===== src/rtl/bcd_serial_subtractor.sv =====
// Digit-serial packed-BCD subtractor: one digit per clock, LSD first, start/busy/done handshake.
// Optional operand digit check (err output) enabled by defining BCD_SUB_CHECK_EN.
module bcd_serial_subtractor #(
  parameter int DIGITS = 4
) (
  input  logic                  clk,
  input  logic                  rst_n,
  input  logic                  start,
  input  logic [4*DIGITS-1:0]   a,
  input  logic [4*DIGITS-1:0]   b,
  input  logic                  borrow_in,
  output logic                  busy,
  output logic                  done,
  output logic [4*DIGITS-1:0]   diff,
  output logic                  borrow_out,
`ifdef BCD_SUB_CHECK_EN
  output logic                  err,
`endif
  output logic [0:0]            dbg_state_o
);

  localparam int W  = 4 * DIGITS;
  localparam int IW = $clog2(DIGITS) + 1;

  localparam logic [0:0] S_IDLE = 1'b0;
  localparam logic [0:0] S_RUN  = 1'b1;

  // Handshake: start is sampled only while busy==0; done pulses for one cycle
  // when diff/borrow_out carry the new result.
  logic [0:0]    state_q, state_d;
  logic [W-1:0]  a_q, a_d;
  logic [W-1:0]  b_q, b_d;
  logic [W-1:0]  work_q, work_d;
  logic          brw_q, brw_d;
  logic [IW-1:0] idx_q, idx_d;
  logic          busy_q, busy_d;
  logic          done_q, done_d;
  logic [W-1:0]  diff_q, diff_d;
  logic          bout_q, bout_d;
`ifdef BCD_SUB_CHECK_EN
  logic          bad_q, bad_d;
  logic          err_q, err_d;
  logic          bad_in;
`endif

  logic [4:0]    t5;
  logic          neg;
  logic [3:0]    dig;
  logic          last;
  logic [W-1:0]  work_next;

  // Low nibbles of the shift registers always hold the current digit pair.
  always_comb begin
    t5   = {1'b0, a_q[3:0]} - {1'b0, b_q[3:0]} - {4'b0000, brw_q};
    neg  = t5[4];
    dig  = neg ? (t5[3:0] + 4'd10) : t5[3:0];
    last = (idx_q == IW'(DIGITS - 1));
  end

  // Result digits enter at the top and shift down, so after DIGITS steps digit 0 sits at [3:0].
  generate
    if (DIGITS == 1) begin : g_one
      assign work_next = dig;
    end else begin : g_many
      assign work_next = {dig, work_q[W-1:4]};
    end
  endgenerate

`ifdef BCD_SUB_CHECK_EN
  always_comb begin
    bad_in = 1'b0;
    for (int i = 0; i < DIGITS; i++) begin
      if ((a[4*i +: 4] > 4'd9) || (b[4*i +: 4] > 4'd9)) bad_in = 1'b1;
    end
  end
`endif

  always_comb begin
    state_d = state_q;
    a_d     = a_q;
    b_d     = b_q;
    work_d  = work_q;
    brw_d   = brw_q;
    idx_d   = idx_q;
    busy_d  = busy_q;
    done_d  = 1'b0;
    diff_d  = diff_q;
    bout_d  = bout_q;
`ifdef BCD_SUB_CHECK_EN
    bad_d   = bad_q;
    err_d   = err_q;
`endif
    case (state_q)
      S_IDLE: begin
        if (start) begin
          a_d     = a;
          b_d     = b;
          brw_d   = borrow_in;
          work_d  = '0;
          idx_d   = '0;
          busy_d  = 1'b1;
          state_d = S_RUN;
`ifdef BCD_SUB_CHECK_EN
          bad_d   = bad_in;
`endif
        end
      end
      S_RUN: begin
        a_d    = a_q >> 4;
        b_d    = b_q >> 4;
        brw_d  = neg;
        work_d = work_next;
        if (last) begin
          state_d = S_IDLE;
          busy_d  = 1'b0;
          done_d  = 1'b1;
          diff_d  = work_next;
          bout_d  = neg;
`ifdef BCD_SUB_CHECK_EN
          err_d   = bad_q;
          if (bad_q) begin
            diff_d = '0;
            bout_d = 1'b0;
          end
`endif
        end else begin
          idx_d = idx_q + IW'(1);
        end
      end
      default: state_d = S_IDLE;
    endcase
  end

  always_ff @(posedge clk or negedge rst_n) begin
    if (!rst_n) begin
      state_q <= S_IDLE;
      a_q     <= '0;
      b_q     <= '0;
      work_q  <= '0;
      brw_q   <= 1'b0;
      idx_q   <= '0;
      busy_q  <= 1'b0;
      done_q  <= 1'b0;
      diff_q  <= '0;
      bout_q  <= 1'b0;
`ifdef BCD_SUB_CHECK_EN
      bad_q   <= 1'b0;
      err_q   <= 1'b0;
`endif
    end else begin
      state_q <= state_d;
      a_q     <= a_d;
      b_q     <= b_d;
      work_q  <= work_d;
      brw_q   <= brw_d;
      idx_q   <= idx_d;
      busy_q  <= busy_d;
      done_q  <= done_d;
      diff_q  <= diff_d;
      bout_q  <= bout_d;
`ifdef BCD_SUB_CHECK_EN
      bad_q   <= bad_d;
      err_q   <= err_d;
`endif
    end
  end

  assign busy        = busy_q;
  assign done        = done_q;
  assign diff        = diff_q;
  assign borrow_out  = bout_q;
  assign dbg_state_o = state_q;
`ifdef BCD_SUB_CHECK_EN
  assign err         = err_q;
`endif

endmodule


===== config.mk =====
export PLATFORM = asap7
export DESIGN_NAME = bcd_serial_subtractor
export DESIGN_NICKNAME = d
export VERILOG_FILES = /design/src/rtl/bcd_serial_subtractor.sv
export SDC_FILE = /design/constraint.sdc
export NUM_CORES = 1
export LEC_CHECK = 0
export BUFFER_PORTS_ARGS = -buffer_cell BUFx4_ASAP7_75t_R
export CORE_ASPECT_RATIO = 2
export CORE_MARGIN = 1
export CORE_UTILIZATION = 30
export CORNER = BC
export DETAILED_ROUTE_END_ITERATION = 8
export PLACE_DENSITY = 0.53
export SYNTH_ARGS = -nofsm -noshare
export SYNTH_HDL_FRONTEND = slang
export SYNTH_SLANG_ARGS = --single-unit

===== constraint.sdc =====
# times in ps, capacitances in fF
create_clock -name clk -period 300 [get_ports clk]
set_clock_uncertainty 20 [all_clocks]
set_input_delay 45 -clock clk [delete_from_list [all_inputs] [get_ports clk]]
set_output_delay 45 -clock clk [all_outputs]
set_load 2 [all_outputs]

==> results of run 1 <==
==> cells in the mapped netlist, types with 2 or more instances <==
master       count  area share
DFFASRHQNx1     68        0.52
BUFx2           15       0.022
AND2x2           8       0.014
OAI21x1         11       0.026
INVx1           32       0.028
AND3x1           3      0.0053
OA211x2         37       0.087
AO21x1           8       0.014
XNOR2x2          2      0.0064
NAND2x1         45       0.079
BUFx3            3      0.0053
AND4x2           2      0.0047
AO32x1           2      0.0047
NOR2x1           2      0.0035
INVx2            3      0.0035
AOI21x1         28       0.066
OA21x2          16       0.033
BUFx6f           5       0.015
OR3x1           12       0.021
FAx1             2      0.0082
==> power by group through the flow <==
stage | Combinational, mW | Clock (mW) | Sequential [mW]
after floorplan | 0.874 | 0 | 0.689
after global placement | 1.00 | 0 | 0.715
after detailed placement | 1.02 | 0 | 0.717
after CTS | 1.02 | 0.241 | 0.708
after global routing | 1.07 | 0.252 | 0.717
final | 1.01 | 0.237 | 0.706
==> metal layers <==
metal / wire length [µm] / up-vias / GRT usage
M7: 0 / - / 0
M6: 0 / 0 / 0
M5: 41 / 0 / 0.0244
M4: 55 / 36 / 0.0178
M3: 540 / 122 / 0.121
M2: 319 / 1864 / 0.109
M1: - / 1246 / -
==> final timing paths <==
check / startpoint / endpoint / slack [ps] / cells past startpoint
max in group asynchronous: rst_n / diff[10] / 217 / 2
min in group asynchronous: rst_n / a_q[14] / 8 / 2
worst max-delay path: b_q[0] / work_q[14] / 15 / 8
worst min register to register: b_q[7] / b_q[3] / 17 / 1
worst max register to register: b_q[0] / work_q[14] / 15 / 8
worst min-delay path: a[15] / a_q[15] / 3 / 2
==> metrics by stage <==
step	power (mW)	instances	setup slack (ps)	cell area, µm²	hold WS (ps)
floorplan	1.56	384	51.0	52.7	8.10
global placement	1.72	556	27.8	60.6	17.5
detailed placement	1.73	556	20.4	60.6	17.8
CTS	1.97	576	16.8	62.7	0.741
global route	2.04	577	4.53	62.7	0.225
finish	1.96	577	14.8	62.7	3.07
==> sequential cells by signal, indices dropped and copies added, names as in the netlist <==
name         cells
a_q             16
b_q             16
diff            16
work_q          12
idx_q            3
borrow_out       1
brw_q            1
busy             1
dbg_state_o      1
done             1
==> kinds of logic after synthesis <==
logic type | Yosys count | share of synthesized area
AO/OA/AOI/OAI | 106 | 0.243
XOR/XNOR | 3 | 0.00967
adder cells (fa/ha/maj) | 3 | 0.0108
buffers and inverters | 58 | 0.0736
flip-flops | 68 | 0.518
other | 1 | 0.000880
AND/OR/NAND/NOR | 78 | 0.144
==> timing repair <==
action	CTS	global route
hold buffers	6	1
hold endpoints to repair	6	1
setup buffers	0	0
==> layout make-up <==
type,count,area [µm²],area share
Sequential cell,68,25.8,0.411
Multi-Input combinational cell,190,20.3,0.323
Timing Repair Buffer,68,6.65,0.106
Tap cell,134,3.91,0.0623
Tie cell,68,2.97,0.0474
Inverter,35,1.57,0.0251
Clock buffer,11,1.33,0.0212
Clock inverter,3,0.262,0.00418
==> flow_metrics.env, run 1 <==
export IMPL_num_vias=3268
export IMPL_slew_headroom=0.576
export IMPL_drt_iter0_drc=77
export IMPL_avgSynthCellArea_um2=0.157
export IMPL_path_buf_inv=2
export IMPL_start_util=0.303
export IMPL_drt_pass1_iterations=4
export IMPL_drive_gt1_frac=0.354
export IMPL_cts_max_level=3
export IMPL_crit_type="reg2reg"
export IMPL_finalSetupTns_ps=0
export IMPL_cts_sinks=68
export IMPL_wirelength_um=957
export IMPL_clock_power_share=0.121
export IMPL_cp_start_kind="flop"
export IMPL_clk_pin_slew_ps=16
export IMPL_p_per_area_mw_per_mm2=31200
export IMPL_status="finished clean"
export IMPL_max_freq_mhz=3510
export IMPL_period_share=0.951
export IMPL_wl_per_cell_um=1.66
export IMPL_p_comb_frac=0.518
export IMPL_port_buffers=55
export IMPL_netSwitchingPower_mw=0.745
export IMPL_tightest_slew_ps=136
export IMPL_die_height_um=20.2
export IMPL_intPower_mw=1.21
export IMPL_ant_nets=0
export IMPL_io_pins=56
export IMPL_cpPeakStageDelay_ps=66
export IMPL_crit_fanout=4
export IMPL_gp_congestion=0.527
export IMPL_crit_required_ps=311
export IMPL_drv_cap=0
export IMPL_synth_seq_cells=68
export IMPL_syn_cell_area_um2=49.7
export IMPL_fillerInstances=826
export IMPL_antennaDiodeCount=0
export IMPL_fin_util=0.382
export IMPL_synth_cell_types=33
export IMPL_grt_ovfl_total=0
export IMPL_final_cell_mix="68 x DFFASRHQNx1, 68 x TIEHIx1, 64 x BUFx4"
export IMPL_cts_resized=0
export IMPL_netSwitchingFraction=0.381
export IMPL_final_net_count=478
export IMPL_worstSkewPairLatency_ps=46
export IMPL_peakVddDrop_uv=8120
export IMPL_critical_path_slowest_cell="FAx1"
export IMPL_numCtsBuffers=9
export IMPL_crit_chain="INVx1, FAx1, FAx1, INVx1, AND4x2, AOI221x1, AO32x1, OAI21x1"
export IMPL_crit_path_end_kind="flop"
export IMPL_cts_root_buf="BUFx4"
export IMPL_setup_viol=0
export IMPL_grt_usage=0.0560
export IMPL_p_leak_nw=28.2
export IMPL_grt_max_degree=69
export IMPL_final_max_slew_viol_count=0
export IMPL_rsz0062_at_grt="false"
export IMPL_cts_tree="built"
export IMPL_ys_seq_area_frac=0.518
export IMPL_async_flop_share=1.00
export IMPL_fp_coreArea_um2=164
export IMPL_rows=67
export IMPL_period_needed_ps=285
export IMPL_via_per_inst=5.66
export IMPL_timing_final_hold_violations=0
export IMPL_die_area_um2=224
export IMPL_crit_family="adder cells"
export IMPL_seqPwrFrac=0.361
export IMPL_synth_main_ff_cell="DFFASRHQNx1"
export IMPL_route_detailed_drc=0
export IMPL_place_detailed_hpwl_um=676
export IMPL_yosys_warnings=1
export IMPL_cts_buffer_depth=2
export IMPL_syn2layout_area_growth_pct=26.1
export IMPL_grt_pass1_wl_mm=1.60
export IMPL_arrival_ps=296
export IMPL_die_w_um=11.1
export IMPL_hold_class="in2reg"
export IMPL_netlist_instances=317
export IMPL_grt_pass1_vias=3204
Power figures use the tool's default switching activity.
==> run 2, diff against run 1 <==
--- a/config.mk
+++ b/config.mk
@@ -5,11 +5,13 @@
 export SDC_FILE = /design/constraint.sdc
 export NUM_CORES = 1
 export LEC_CHECK = 0
+export ABC_AREA = 1
 export BUFFER_PORTS_ARGS = -buffer_cell BUFx4_ASAP7_75t_R
 export CORE_ASPECT_RATIO = 2
 export CORE_MARGIN = 1
 export CORE_UTILIZATION = 30
 export CORNER = BC
+export CTS_CLUSTER_DIAMETER = 30
 export DETAILED_ROUTE_END_ITERATION = 8
 export PLACE_DENSITY = 0.53
 export SYNTH_ARGS = -nofsm -noshare
==> run 2 against run 1 <==
Effect of this change:
- hold slack got worse by 1.2 ps
- clock power increased by 14%
- sequential power decreased by 16%
- flip-flop and latch count unchanged
- combinational power decreased by 17%
- wire length decreased by 13%
- register-to-register slack improved by 46 ps
- sequential share of layout area increased by 1.9 points
- power decreased by 13%
- critical path depth decreased by 1
- global-route usage decreased by 0.33 points
==> flow_metrics.env, run 2 <==
export IMPL_synth_top_area_share=0.570
export IMPL_cts_max_level=3
export IMPL_wl_m2_um=335
export IMPL_place_detailed_hpwl_um=549
export IMPL_cp_start_kind="flop"
export IMPL_cts_buffer_depth=2
export IMPL_ant_nets=0
export IMPL_pre_cts_ws_ps=61.1
export IMPL_antennaDiodeCount=0
export IMPL_reg2reg_slack_ps=61
export IMPL_via_per_inst=5.23
export IMPL_fp_coreArea_um2=149
export IMPL_p_per_area_mw_per_mm2=28300
export IMPL_rows=64
export IMPL_async_flop_share=1.00
export IMPL_synth_cell_types=27
export IMPL_avgSynthCellArea_um2=0.159
export IMPL_synth_top_cell_by_area="DFFASRHQNx1"
export IMPL_grt_usage=0.0527
export IMPL_finalSetupTns_ps=0
export IMPL_yosys_warnings=1
export IMPL_tightest_slew_ps=146
export IMPL_die_w_um=10.7
export IMPL_drive_gt1_frac=0.277
export IMPL_setup_viol=0
export IMPL_crit_path_end_kind="flop"
export IMPL_timing_final_hold_violations=0
export IMPL_num_vias=2934
export IMPL_hold_class="in2reg"
export IMPL_ys_seq_area_frac=0.570
export IMPL_die_area_um2=207
export IMPL_synth_main_ff_cell="DFFASRHQNx1"
export IMPL_critical_path_slowest_cell="FAx1"
export IMPL_whs_endpoint="brw_q"
export IMPL_rsz0062_at_grt="false"
export IMPL_yosysMostFrequentCell="DFFASRHQNx1"
export IMPL_synth_seq_cells=68
export IMPL_p_leak_nw=24.7
export IMPL_total_power_mw=1.70
export IMPL_crit_chain="INVx1, FAx1, FAx1, INVx1, NAND2x1, XNOR2x2, OAI21x1"
export IMPL_die_height_um=19.4
export IMPL_fillerInstances=802
export IMPL_arrival_ps=251
export IMPL_crit_type="reg2reg"
export IMPL_cts_root_buf="BUFx4"
export IMPL_worstSkewPairLatency_ps=46
export IMPL_m4_length_um=67
export IMPL_period_share=0.798
export IMPL_cts_resized=0
export IMPL_hp_start="borrow_in"
export IMPL_worstHoldPathCells=2
export IMPL_grt_pass1_vias=2776
export IMPL_regToRegEndpoint="work_q[14]"
export IMPL_io_pins=56
export IMPL_syn2layout_area_growth_pct=32.7
export IMPL_period_needed_ps=239
export IMPL_grt_pass1_wl_mm=1.36
export IMPL_cts_sinks=68
export IMPL_route_detailed_drc=0
export IMPL_wirelength_um=831
export IMPL_max_freq_mhz=4180
export IMPL_crit_required_ps=312
export IMPL_wl_per_cell_um=1.48
export IMPL_cts_tree="built"
export IMPL_cpPeakStageDelay_ps=65
export IMPL_final_net_count=467
export IMPL_clk_pin_slew_ps=15
export IMPL_start_util=0.303
export IMPL_route_m3_wl_um=403
export IMPL_synth_common_cells="68 x DFFASRHQNx1, 63 x INVx1, 37 x AO21x1"
export IMPL_status="finished clean"
export IMPL_syn_cell_area_um2=45.2
export IMPL_cts_setup_buffers=0
export IMPL_setup_ws_ps=60.7
export IMPL_peakVddDrop_uv=6290
export IMPL_drv_cap=0
export IMPL_grt_max_degree=69
export IMPL_slew_headroom=0.544
export IMPL_port_buffers=55
export IMPL_yosys_top_cells_area="DFFASRHQNx1 57%, AO22x1 9.6%, AO21x1 7.2%, INVx1 6.1%, OAI22x1 2.9%"
export IMPL_final_max_slew_viol_count=0
export IMPL_drt_pass1_iterations=4
export IMPL_grt_ovfl_total=0
export IMPL_reg2reg_from="b_q[0]"
export IMPL_drt_iter0_drc=47
export IMPL_reg2reg_depth=7
export IMPL_crit_fanout=3
export IMPL_netlist_instances=284
export IMPL_final_cell_mix="68 x DFFASRHQNx1, 68 x TIEHIx1, 64 x BUFx4"
export IMPL_gp_congestion=0.508
export IMPL_numCtsBuffers=9
## run 2: cell count changes in the layout (fill, tap and decap cells not counted), sizes merged, moves of 12 or more
cell	before	now
INV	38	65
NAND2	46	10
BUF	79	97
AO21	8	38
OR3	13	0
AOI21	28	4
AO22	1	33
OA211	37	0
OA21	16	4
## run 2: timing repair
action,in CTS,in global routing
hold buffers,22,0
endpoints found under the setup margin,0,0
endpoints found under the hold margin,22,0
## run 2: power breakdown
part	switching (mW)	leakage (nW)	internal (mW)
clock network	0.117	1.53	0.154
logic	0.415	15.7	0.421
registers	0.0828	7.50	0.511
total	0.614	24.7	1.09
## run 2: per-layer routing
metal	vias to the layer above	share of wire	GRT usage
M2	1643	0.40	0.119
M6	0	0	0
M5	2	0.029	0.0184
M7	-	0	0
M3	129	0.48	0.101
M1	1133	-	-
M4	27	0.081	0.0215
## run 2: logic make-up after synthesis
group / count (synthesis) / share of synthesized area
AOI/OAI and AO/OA: 93 / 0.232
xor gates and xnor gates: 6 / 0.0213
adders and majority gates: 3 / 0.0119
buffers and inverters: 80 / 0.0951
DFF: 68 / 0.570
other: 1 / 0.000967
and+or+nand+nor: 33 / 0.0690
## run 2: metrics by stage
step	hold WS [ps]	cell area [µm²]	cells	utilization
after global routing	0.168	60.0	561	0.402
final	1.85	60.0	561	0.402
after floorplan	8.10	48.1	351	-
after CTS	0.831	60.0	561	0.402
after detailed placement	18.6	56.5	524	0.379
after global placement	18.4	56.5	524	0.379
## run 2: worst max-delay path by stage
stage	startpoint	end	depth (start not counted)
after detailed placement	b_q[0]	work_q[14]	7
after global routing	b_q[0]	diff[14]	7
after CTS	b_q[0]	work_q[14]	7
after floorplan	b_q[0]	work_q[14]	7
final	b_q[0]	work_q[14]	7
after global placement	b_q[0]	work_q[14]	7
## run 2: area by class of cell
class,instances,area (µm²),share of cell area
Sequential cell,68,25.8,0.430
Multi-Input combinational cell,135,15.1,0.252
Timing Repair Buffer,82,7.65,0.128
Tap cell,128,3.73,0.0622
Tie cell,68,2.97,0.0496
Inverter,65,2.89,0.0481
Clock buffer,15,1.88,0.0313
## run 2: worst max-delay path, delay by kind of cell, from the launching register on
kind | cells | cell delay [ps]
AO/OA/AOI/OAI | 1 | 9
XOR/XNOR | 1 | 28
adder cells (fa/ha/maj) | 2 | 89
buffers and inverters | 2 | 25
flip-flops | 1 | 40
AND/OR/NAND/NOR | 1 | 13
